`src/rtl/clock_ctrl.sv`:
```
// Mode and carry controller for the real-time clock: seconds tick and 59->0 carries
// in RUN, single and auto-repeat increment pulses in the SET modes.
module clock_ctrl #(
    parameter int HOLD_TICKS = 2
) (
    input  logic       clk,
    input  logic       reset,
    input  logic       tc_time_base,
    input  logic [5:0] q_seconds,
    input  logic [5:0] q_minutes,
    input  logic       btn_mode,
    input  logic       btn_inc,
    output logic       en_seconds,
    output logic       en_minutes,
    output logic       en_hours,
    output logic       clr_seconds,
    output logic [1:0] mode,
    output logic       blink
);

    localparam logic [3:0] HOLD_LIM = 4'(HOLD_TICKS);

    typedef enum logic [1:0] {
        RUN         = 2'd0,
        SET_HOURS   = 2'd1,
        SET_MINUTES = 2'd2,
        SET_SECONDS = 2'd3
    } state_t;

    state_t     state;
    logic       btn_mode_prev;
    logic       btn_inc_prev;
    logic       hold_arm;
    logic [3:0] hold_cnt;

    logic       mode_press;
    logic       inc_press;
    logic       in_repeat_mode;
    logic       repeat_tick;
    logic       inc_fire;
    logic       carry_sec;
    logic       carry_min;
    logic       nxt_en_seconds;
    logic       nxt_en_minutes;
    logic       nxt_en_hours;
    logic       nxt_clr_seconds;
    logic       nxt_hold_arm;
    logic [3:0] nxt_hold_cnt;

    function automatic state_t next_mode(input state_t s);
        case (s)
            RUN:         next_mode = SET_HOURS;
            SET_HOURS:   next_mode = SET_MINUTES;
            SET_MINUTES: next_mode = SET_SECONDS;
            default:     next_mode = RUN;
        endcase
    endfunction

    // Hold counter saturates at the repeat threshold so it can never wrap.
    function automatic logic [3:0] sat_inc(input logic [3:0] v);
        sat_inc = (v >= HOLD_LIM) ? v : v + 4'd1;
    endfunction

    always_comb begin
        mode_press     = btn_mode & ~btn_mode_prev;
        inc_press      = btn_inc & ~btn_inc_prev & ~mode_press;
        in_repeat_mode = (state == SET_HOURS) || (state == SET_MINUTES);
        carry_sec      = (q_seconds == 6'd59);
        carry_min      = (q_minutes == 6'd59);
        repeat_tick    = in_repeat_mode & hold_arm & btn_inc & tc_time_base
                         & (hold_cnt >= HOLD_LIM) & ~mode_press;
        inc_fire       = inc_press | repeat_tick;

        nxt_en_seconds  = 1'b0;
        nxt_en_minutes  = 1'b0;
        nxt_en_hours    = 1'b0;
        nxt_clr_seconds = 1'b0;
        case (state)
            RUN: begin
                nxt_en_seconds = tc_time_base;
                nxt_en_minutes = tc_time_base & carry_sec;
                nxt_en_hours   = tc_time_base & carry_sec & carry_min;
            end
            SET_HOURS:   nxt_en_hours    = inc_fire;
            SET_MINUTES: nxt_en_minutes  = inc_fire;
            SET_SECONDS: nxt_clr_seconds = inc_press;
            default: ;
        endcase

        // Repeat is armed only by a press seen in a repeat-capable mode, so a
        // button already held when entering SET does not start repeating.
        nxt_hold_arm = hold_arm;
        nxt_hold_cnt = hold_cnt;
        if (mode_press || !btn_inc || !in_repeat_mode) begin
            nxt_hold_arm = 1'b0;
            nxt_hold_cnt = 4'd0;
        end else if (inc_press) begin
            nxt_hold_arm = 1'b1;
            nxt_hold_cnt = 4'd0;
        end else if (hold_arm && tc_time_base) begin
            nxt_hold_cnt = sat_inc(hold_cnt);
        end
    end

    always_ff @(posedge clk) begin
        if (reset) begin
            state         <= RUN;
            btn_mode_prev <= 1'b1;
            btn_inc_prev  <= 1'b1;
            hold_arm      <= 1'b0;
            hold_cnt      <= 4'd0;
            en_seconds    <= 1'b0;
            en_minutes    <= 1'b0;
            en_hours      <= 1'b0;
            clr_seconds   <= 1'b0;
            blink         <= 1'b0;
        end else begin
            btn_mode_prev <= btn_mode;
            btn_inc_prev  <= btn_inc;
            hold_arm      <= nxt_hold_arm;
            hold_cnt      <= nxt_hold_cnt;
            if (mode_press) begin
                state <= next_mode(state);
            end
            // Masking with the current value guarantees no back-to-back pulses.
            en_seconds  <= nxt_en_seconds & ~en_seconds;
            en_minutes  <= nxt_en_minutes & ~en_minutes;
            en_hours    <= nxt_en_hours & ~en_hours;
            clr_seconds <= nxt_clr_seconds & ~clr_seconds;
            if (mode_press || state == RUN) begin
                blink <= 1'b0;
            end else if (tc_time_base) begin
                blink <= ~blink;
            end
        end
    end

    assign mode = state;

endmodule

```
`config.mk`:
```
export PLATFORM = ihp-sg13g2
export DESIGN_NAME = clock_ctrl
export DESIGN_NICKNAME = d
export VERILOG_FILES = /design/src/rtl/clock_ctrl.sv
export SDC_FILE = /design/constraint.sdc
export NUM_CORES = 1
export LEC_CHECK = 0
export ABC_CLOCK_PERIOD_IN_PS = 1700
export BUFFER_PORTS_ARGS = -buffer_cell sg13g2_buf_2
export CAP_MARGIN = 10
export CORE_AREA = 22 22 85 88
export DETAILED_ROUTE_END_ITERATION = 8
export DIE_AREA = 0 0 107 110
export GPL_TIMING_DRIVEN = 0
export PLACE_DENSITY_LB_ADDON = 0.05
export SETUP_SLACK_MARGIN = 0.3
export SYNTH_ARGS = -nofsm -noshare
export SYNTH_HDL_FRONTEND = slang
export SYNTH_SLANG_ARGS = --single-unit
```
`constraint.sdc`:
```
create_clock -name clk -period 1.7 [get_ports clk]
set_input_delay 0.085 -clock clk [delete_from_list [all_inputs] [get_ports clk]]
set_output_delay 0.085 -clock clk [all_outputs]
set_load 0.05 [all_outputs]
```
======== After elaboration in Yosys (flattened, before gate mapping) ========
Cells that the tools add are included.
storage, ports and cells
  bits in latches ......................... 0
  memory bits (read-only) ................. 0
  bits in writable memories ............... 0
  bits in registers ....................... 14
  word-level logic and storage cells ...... 58
  output and inout bits ................... 7
  memories kept ........................... 0
cells by class
  equality and inequality tests ........... 5
  divide/modulo/power cells ............... 0
  shift-type cells ........................ 0
  mux-type cells .......................... 5
  reductions and logical operators ........ 12
  multiply operators ...................... 0
  magnitude comparators ................... 1
  add/sub/neg operators ................... 1
  bitwise logic cells ..................... 24
operators with widths
  kind                                                               count
  AND 1 bit                                                          14
  == test 6 bit, second input constant                               2
  NOT 1 bit                                                          9
  case mux 2 bit (3 select lines)                                    1
  adder 4 x 1 -> 4 bit, second input constant                        1
  == test 2 bit, second input constant                               2
  greater-or-equal comparator 4 x 2 -> 1 bit, second input constant  1
  logical OR 1 bit                                                   4
  case mux 1 bit (2 select lines)                                    2
  OR reduction 2 bit                                                 2
  OR reduction 3 bit                                                 1
  == test 2 x 1 -> 1 bit, second input constant                      1
  logical NOT 1 bit                                                  2
  logical NOT 2 bit                                                  1
  2-to-1 mux 1 bit                                                   2
  AND reduction 2 bit                                                1
  logical AND 1 bit                                                  1
  OR 1 bit                                                           1

======== Longest topological paths before layout ========
Gate-level depths: netlist of run 1.
  depth after elaboration ................. 10
  depth in mapped cells ................... 5
  mapped depth without buffers ............ 4

======== Least setup slack after synthesis of run 1 ========
No wires, ideal clock.
  path type ............................... reg2reg
  start point ............................. register state[0], in the netlist mode[0]
  end point ............................... register hold_cnt[2]
  library setup time ...................... 116 ps
  stages on the path, launching flop included .. 5
  arrival time ............................ 860 ps
  path slack .............................. 724 ps
  period minus slack after synthesis ...... 976 ps
  data required time ...................... 1584 ps
  cell sequence ........................... dfrbpq_1 -> buf_8 -> xor2_1 -> and4_1 -> and2_1
between the ends
  longest elaborated chain between the ends .. 5
  elaborated cells between the ends (all ways) .. 6
ends and longest elaborated chain
  item                                                            RTL line  source
  from (decl)                                                     30        state_t state;
  from (signal assigned)                                          123       state <= next_mode(state);
  == test 2 x 1 -> 1 bit / == test 2 bit (equally long branches)  67        in_repeat_mode = (state == SET_HOURS) || (state == SET_MINUTES);
  logical OR 1 bit (*)                                            67
  logical NOT 1 bit (*)                                           94        if (mode_press || !btn_inc || !in_repeat_mode) begin
  logical OR 1 bit (*)                                            94
  OR reduction 3 bit (no line) (*)                                -
  to (signal assigned)                                            121       hold_cnt <= nxt_hold_cnt;
  to (decl)                                                       34        logic [3:0] hold_cnt;
Every way passes the cells marked *; elsewhere a longest branch is shown, timed or not.
A chain may end at the register's enable or synchronous reset.

======== Worst setup path after layout of run 1 ========
  start point ............................. register state[0], in the netlist mode[0]
  end point ............................... register en_hours
between the ends
  longest elaborated chain between the ends .. 10
  elaborated cells between the ends (all ways) .. 12
ends and longest elaborated chain
  item                                                            RTL line  source
  == test 2 x 1 -> 1 bit / == test 2 bit (equally long branches)  67, 78
  logical OR 1 bit                                                67
  AND 1 bit (3 in a row)                                          70        repeat_tick = in_repeat_mode & hold_arm & btn_inc & tc_time_base
  AND 1 bit (2 in a row)                                          71        & (hold_cnt >= HOLD_LIM) & ~mode_press;
  OR 1 bit                                                        72        inc_fire = inc_press | repeat_tick;
  case mux 1 bit (2 select lines) (*)                             78        case (state)
  AND 1 bit (*)                                                   128       en_hours <= nxt_en_hours & ~en_hours;
  to (signal assigned)                                            128
  to (decl)                                                       15        output logic en_hours,
Marked as above.

==> out/qor.csv, run 1 <==
metric,value,unit
fanout_violations,0,
grt_pass1_wl,3.83,mm
dr.first_iter.drc_count,7,
layout-drive-gt1-share,28.3,%
synthCells,66,
required,1750,ps
power_density,387,nW/µm²
p_leak,159,nW
pwr-share-clk,17.1,%
grt_overflow_total,0,
globalplace.congestion,0.473,
fin_util,38.5,%
status,finished clean,
post_drt_via_cell_ratio,4.87,
rsz0062_at_grt,false,
final_cell_mix,"buf_2, dfrbpq_1, tiehi, nor2_1, nand4_1",
yosysWarnings,1,
hold_buffers,0,
slowest_delay,210,ps
gr-usage-all-layers,3.15,%
holdCritStartpoint,btn_inc,
syn-cell-area,1220,µm²
insertion_delay,180,ps
nWellTaps,0,
core_area,4040,µm²
drt_first_pass_iters,2,
hold_class,input pin to flip-flop,
fmax,948,MHz
critical_path.max_fanout,8,
pwr-share-comb,8.7,%
wl_per_cell,22.6,µm
io_buffers,22,
final.setup.worst_slack,645,ps
whs,78.0,ps
p_int,0.504,mW
slew_headroom,92.1,%
crit_type,flip-flop to flip-flop,
synth_area_per_cell,18.5,µm²
grt_start_max_net_pins,9,
fin_nets,125,
wl_metal4,9,µm
antenna_cells,0,
final_common_cell,buf_2,
die_y,110,µm
metal2_length,1.47,mm
setup_tns,0,ps
peakVddDrop,0.00181,V
grt_pass1_vias,596,
cts_num_sinks,14,
die_x,107,µm
h-tree-depth,1,
rows,17,
fin_skew,1.26,ps
area_delta_synth_final,27.5,%
setup.worst_path.start_class,flip-flop,
root_buffer,buf_2,
p_seq_share,74.2,%
netSwitchingPower,0.0980,mW
hold_viol,0,
arrival,1110,ps
setup_violations,0,
numCtsBuffers,3,
final.min_clock_period,1060,ps
drc,0,
hpwl,1.99,mm
cp-startpoint,mode[0],
start_util,30.2,%
postCtsSetupBuffers,0,
cts_tree,built,
stdcell_area,1550,µm²
path_cells,"buf_8, buf_1, nand2b_1, nor4_2, nand4_1, o21ai_1",
routed_wl,2.40,mm
fin_cells,106,
placed_cells,103,
power,0.602,mW
worstSetupEndpointType,flip-flop,
pre_cts_slack,639,ps
cts.clk_slew.worst_paths,80,ps
top_layer,Metal4,
metal3_length,915,µm
maxSlewViolCount,0,
post_dp_cell_area,1530,µm²
ys_ff_latch,14,
fin_crit_sh,62.1,%
yosys.cell_types.count,24,
io_pins,24,
clk_path_buf_depth,2,
antenna_found_initial,0,
tightest_slew,198,ps
cts_resized,0,
vias,516,
p_sw_share,16.3,%
r2r_start,mode[0],
dieArea,11800,µm²
maxCapViolCount,0,
crit_slowest_cell,dfrbpq_1,
ant_nets,0,
ys_seq_area_share,56.3,%
-- cell type report --
class,count,area (µm²)
Buffer,2,38.1
Clock buffer,3,27.2
Fill cell,267,2490
Inverter,3,16.3
Multi-Input combinational cell,46,472
Sequential cell,14,686
Tie cell,14,102
Timing Repair Buffer,24,214
-- registers in the layout (all words and copies together) (netlist names) --
signal         flops
en_hours           1
en_minutes         1
btn_mode_prev      1
blink              1
clr_seconds        1
hold_cnt           4
hold_arm           1
en_seconds         1
mode               2
btn_inc_prev       1
-- routing by layer --
metal	track usage, %	vias to the layer above
Metal4	0	0
Metal2	8.58	211
Metal3	4.49	2
Metal5	0	-
Metal1	-	303
-- critical path, delay by kind of cell, from the launching register on --
kind | cells | cell delay (ps)
AO/OA/AOI/OAI | 1 | 110
buffers and inverters | 2 | 230
flip-flops | 1 | 210
AND/OR/NAND/NOR | 3 | 380
-- synth_stat cells, drive strengths merged --
cell type | instances | share of area [%]
nor3 | 2 | 1.5
nand2b | 4 | 3.0
tiehi | 1 | 0.60
nor2 | 6 | 3.6
nor2b | 3 | 2.5
xor2 | 2 | 2.4
o21ai | 3 | 2.2
xnor2 | 3 | 3.6
or3 | 1 | 1.2
a21oi | 3 | 2.2
and4 | 1 | 1.2
or2 | 2 | 1.5
and2 | 2 | 1.5
dfrbpq | 14 | 56
nand4 | 5 | 4.5
nand2 | 3 | 1.8
nand3 | 2 | 1.5
buf | 2 | 3.1
inv | 3 | 1.3
and3 | 1 | 1.0
nor4 | 3 | 3.6
-- worst paths after layout --
path,endpoint,slack (ps),cells past startpoint
max,en_hours,640,6
min,hold_arm,80,3
max reg2reg,en_hours,640,6
min reg2reg,en_seconds,280,1
-- cells by family after synthesis --
family,synth area share (%)
AND/OR/NAND/NOR,28.3
flip-flops,56.3
buffers and inverters,4.46
AO/OA/AOI/OAI,4.46
other,0.595
XOR/XNOR,5.95
-- power by group through the flow --
stage | clock network, mW | registers (mW) | logic, mW
2_1_floorplan | 0 | 0.463 | 0.0245
3_3_place_gp | 0 | 0.457 | 0.0510
3_5_place_dp | 0 | 0.457 | 0.0527
4_1_cts | 0.111 | 0.446 | 0.0528
5_1_grt | 0.122 | 0.445 | 0.0575
6_report | 0.103 | 0.447 | 0.0522
Power figures use the tool's default switching activity.
==> inputs of run 2 (changes only) <==
Settings changed: ABC_CLOCK_PERIOD_IN_PS 1700 to 1000.
Clock period 1.7 ns to 1 ns, I/O delays scaled along.
==> run 2 against run 1 <==
  * Routed wire length is 6.6% higher
  * Register-to-register slack worse by 520 ps
  * Count of clock-buffer cells in the layout is 1 higher
  * Flip-flop and latch count stayed put
  * Combinational power is 130% higher
  * Design area is 13% higher
  * Clock skew is 4.2 ps higher
  * Largest power group unchanged
  * Highest routed layer is now Metal3
  * Die area stayed put
  * Worst hold slack worse by 26 ps
==> out/qor.csv, run 2 (synthesized netlist as in run 1, its figures left out) <==
metric,value,unit
power_density,605,nW/µm²
top_register,hold_cnt,
fmax,1140,MHz
fin_util,43.6,%
tightest_slew,186,ps
fin_skew,5.42,ps
critical_path.max_fanout,4,
final.min_clock_period,878,ps
rsz0062_at_grt,true,
hold_buffers,0,
arrival,920,ps
path_cells,"buf_8, buf_16, nand2b_1, nor4_2, nand4_1, o21ai_1",
wl_per_cell,22.4,µm
hold_viol,0,
post_drt_via_cell_ratio,4.82,
fanout_violations,0,
drc,0,
critPathBufInv,2,
die_x,107,µm
grt_overflow_total,0,
globalplace.congestion,0.472,
start_util,30.2,%
cts_num_sinks,14,
dr.first_iter.drc_count,18,
clk_path_buf_depth,2,
slowest_delay,210,ps
final_cell_mix,"buf_2, tiehi, dfrbpq_1",
grt_pass1_wl,3.82,mm
drt_first_pass_iters,2,
hpwl,1.97,mm
crit_type,flip-flop to flip-flop,
cts_tree,built,
gr-usage-all-layers,3.20,%
hold_class,input pin to flip-flop,
insertion_delay,180,ps
fin_nets,132,
worstSetupEndpointType,flip-flop,
vias,550,
peakVddDrop,0.00611,V
largest_reg_flops,4,
nWellTaps,0,
die_y,110,µm
grt_pass1_vias,592,
core_area,4040,µm²
antenna_cells,0,
io_buffers,22,
critPathTopFamily,simple AND/OR/NAND/NOR gates,
antenna_found_initial,0,
ant_nets,0,
setup_violations,0,
grt_start_max_net_pins,9,
required,1050,ps
layout-drive-gt1-share,36.8,%
area_delta_synth_final,44.3,%
cts.clk_slew.worst_paths,80,ps
rows,17,
routed_wl,2.56,mm
crit_slowest_cell,dfrbpq_2,
p_leak,150,nW
setup.worst_path.start_class,flip-flop,
dieArea,11800,µm²
power,1.06,mW
root_buffer,buf_2,
fin_crit_sh,87.8,%
maxSlewViolCount,0,
fillerInstances,263,
numCtsBuffers,3,
slew_headroom,92.6,%
status,finished clean,
final_common_cell,buf_2,
io_pins,24,
h-tree-depth,1,
maxCapViolCount,0,
## run 2: changes by cell type in the layout (fill, tap and decap cells not counted), moves of 2 or more
| cell | delta |
|---|---|
| buf_16 | +2 |
| dfrbpq_1 | -2 |
| dfrbpq_2 | +2 |
| buf_1 | +3 |
| buf_8 | +2 |
## run 2: worst min-delay path, cell delays in order
cell	delay [ps]
buf_2	80
nand3_1	50
a21oi_1	30
## run 2: repair_timing
action / CTS / global route
pin swaps: 4 / 2
setup endpoints to repair: 11 / 13
setup buffers: 6 / 1
resized for setup: 7 / 10
## run 2: power breakdown
part | switching (mW) | total (mW) | internal (mW)
Combinational | 0.0543 | 0.119 | 0.0648
Sequential | 0.00527 | 0.761 | 0.756
Clock | 0.113 | 0.185 | 0.0716
Total | 0.172 | 1.06 | 0.892
## run 2: per-layer routing
metal / GRT usage (%) / wire [µm]
Metal2: 8.33 / 1600
Metal4: 0 / 0
Metal3: 4.84 / 955
Metal5: 0 / 0
## run 2: area by class of cell
cell class	instances	area, µm²	area share [%]
Sequential cell	14	689	39.2
Multi-Input combinational cell	46	497	28.2
Timing Repair Buffer	31	381	21.6
Tie cell	14	102	5.77
Buffer	2	38.1	2.16
Clock buffer	4	34.5	1.96
Inverter	3	18.1	1.03
## run 2: stage by stage
stage / area, µm² / worst slack, ps / std cells / setup TNS [ps] / hold WS, ps
final: 1760 / 122 / 114 / 0 / 52.0
after global routing: 1760 / 70.2 / 114 / 0 / 42.2
after CTS: 1680 / 102 / 113 / 0 / 41.9
after detailed placement: 1530 / -6.49 / 103 / -6.49 / 241
after global placement: 1520 / 182 / 101 / 0 / 229
after floorplan: 1320 / 142 / 79 / 0 / 142
## run 2: final timing paths
path	from	to	slack [ps]	cells after the start
worst min register to register	en_seconds	en_seconds	280	1
worst max register to register	mode[0]	en_hours	120	6
worst max-delay path	mode[0]	en_hours	120	6
worst min-delay path	btn_inc	hold_arm	50	3
==> inputs of run 3 (changes only) <==
Settings changed: ABC_AREA from default to 1, CELL_PAD_IN_SITES_DETAIL_PLACEMENT from default to 1, CELL_PAD_IN_SITES_GLOBAL_PLACEMENT from default to 2, CORE_AREA 22 22 85 88 to default, CORE_MARGIN from default to 22, CORE_UTILIZATION from default to 31, DIE_AREA 0 0 107 110 to default.
==> run 3 against run 2 <==
  * Via count up 9.6%
  * Register-to-register slack better by 100 ps
  * Critical path depth down 1
  * Combinational power down 25%
  * Critical endpoint is now hold_cnt[0]
  * Utilization up 1.9 points
  * Synthesized cell count up 23%
  * Worst hold slack worse by 29 ps
  * Non-clock buffer count down 1
  * Flip-flop and latch count unchanged
  * Highest routed layer is now Metal4
  * Clock power up 4%
==> out/qor.csv, run 3 <==
metric,value,unit
top_register,hold_cnt,
die_y,107,µm
post_drt_via_cell_ratio,4.64,
io_buffers,23,
dieArea,11500,µm²
synth_top_area_cell,dfrbpq_1,
drt_first_pass_iters,4,
globalplace.congestion,0.535,
power,1.04,mW
ys_seq_area_share,55.3,%
fmax,1290,MHz
tightest_slew,152,ps
maxCapViolCount,0,
h-tree-depth,1,
wl_per_cell,20.3,µm
final.setup.worst_slack,222,ps
numCtsBuffers,3,
fin_nets,148,
ys.flop_type,dfrbpq_1,
insertion_delay,180,ps
worstSetupEndpointType,flip-flop,
whs,22.5,ps
routed_wl,2.64,mm
largest_reg_flops,4,
crit_type,flip-flop to flip-flop,
r2r_cells,5,
nWellTaps,0,
cp-startpoint,mode[0],
required,1070,ps
slew_headroom,93.9,%
status,finished clean,
fin_crit_sh,77.8,%
netSwitchingPower,0.173,mW
fillerInstances,289,
dr.first_iter.drc_count,17,
root_buffer,buf_2,
rows,16,
layout-drive-gt1-share,34.6,%
maxSlewViolCount,0,
fanout_violations,0,
pre_cts_slack,178,ps
ant_nets,0,
setup_tns,0,ps
critical_path.max_fanout,4,
rsz0062_at_grt,true,
peakVddDrop,0.00312,V
grt_pass1_vias,690,
drc,0,
yosysMostFrequentCell,dfrbpq_1,
seq_area,689,µm²
synth.top_cells.by_count,"dfrbpq_1, nand2_1, inv_1, nor2_1, nor3_1",
pwr-share-clk,18.5,%
synth_area_per_cell,15.3,µm²
cts.clk_slew.worst_paths,80,ps
final_cell_mix,"buf_2, tiehi, dfrbpq_1, inv_1, nand2_1",
die_x,107,µm
r2r_slack,220,ps
reg2reg_to,hold_cnt[0],
yosysWarnings,1,
hpwl,2.03,mm
pwr-share-comb,8.5,%
p_seq_share,73.0,%
core_area,3800,µm²
crit_end,hold_cnt[0],
setup.worst_path.start_class,flip-flop,
hold_class,input pin to flip-flop,
ys_ff_latch,14,
hold_viol,0,
grt_start_max_net_pins,9,
placed_cells,117,
r2r_start,mode[0],
power_density,601,nW/µm²
p_leak,123,nW
synthCells,81,
fin_cells,130,
grt_overflow_total,0,
cts_tree,built,
cts_num_sinks,14,
synth_top_cell_area_share,55.3,%
multiInputGateArea,523,µm²
vias,603,
antenna_cells,0,
arrival,840,ps
start_util,32.6,%
antenna_found_initial,0,
yosys.cell_types.count,18,
gr-usage-all-layers,3.56,%
synth_top_cells_by_area,"dfrbpq_1, nand2_1, nor2_1",
p_int,0.865,mW
setup_violations,0,
io_pins,24,
area_delta_synth_final,39.3,%
syn-cell-area,1240,µm²
final.min_clock_period,778,ps
final_common_cell,buf_2,
p_sw_share,16.7,%
fin_skew,0.832,ps
grt_pass1_wl,4.18,mm
clk_path_buf_depth,2,
[run 3: metrics by stage]
| stage | utilization (%) | area [µm²] |
|---|---|---|
| after floorplan | - | 1340 |
| after global placement | 40.7 | 1550 |
| after detailed placement | 40.7 | 1550 |
| after CTS | 44.3 | 1690 |
| after global routing | 45.5 | 1730 |
| final | 45.5 | 1730 |
[run 3: final cells by class]
type,instances,area share [%]
inverter,12,3.88
multi-input combinational,54,30.2
tie,14,5.88
timing repair buffer,32,18.2
sequential,14,39.9
clock buffer,4,1.99
[run 3: what timing repair did]
item | 4_1_cts | 5_1_grt
hold buffers | 0 | 0
gates resized for setup | 7 | 6
setup buffers | 8 | 1
pin swaps | 6 | 4
setup endpoints to repair | 7 | 14
[run 3: cell families after synthesis]
group	after synthesis	synth area share [%]
AO/OA/AOI/OAI	4	2.92
XOR/XNOR	2	2.34
buffers and inverters	12	5.41
flip-flops	14	55.3
other	1	0.585
AND/OR/NAND/NOR	48	33.5
[run 3: power by group through the flow]
stage	registers [mW]	logic, mW	clock network, mW
final	0.758	0.0888	0.192
after global routing	0.755	0.100	0.222
after CTS	0.756	0.0851	0.202
after detailed placement	0.777	0.0753	0
after global placement	0.777	0.0738	0
after floorplan	0.786	0.0306	0
[run 3: worst min path at each step]
stage	start	to	slack [ps]	cells past startpoint
after CTS	reset	clr_seconds	20	2
after floorplan	reset	en_seconds	110	1
after detailed placement	reset	mode[0]	220	2
after global routing	reset	clr_seconds	6	2
final	reset	clr_seconds	20	2
after global placement	reset	en_seconds	210	2
[run 3: critical path, cell delays in order, from the launching register on]
cell and delay, ps:
dfrbpq_2 220, xnor2_1 110, nor2_2 80, nand3_1 90, buf_4 110, nor3_2 60
[run 3: metal layers]
layer,wire [µm],up-vias,GRT usage (%)
Metal4,11,0,0
Metal1,-,345,-
Metal2,1500,254,9.62
Metal5,0,-,0
Metal3,1130,4,5.23
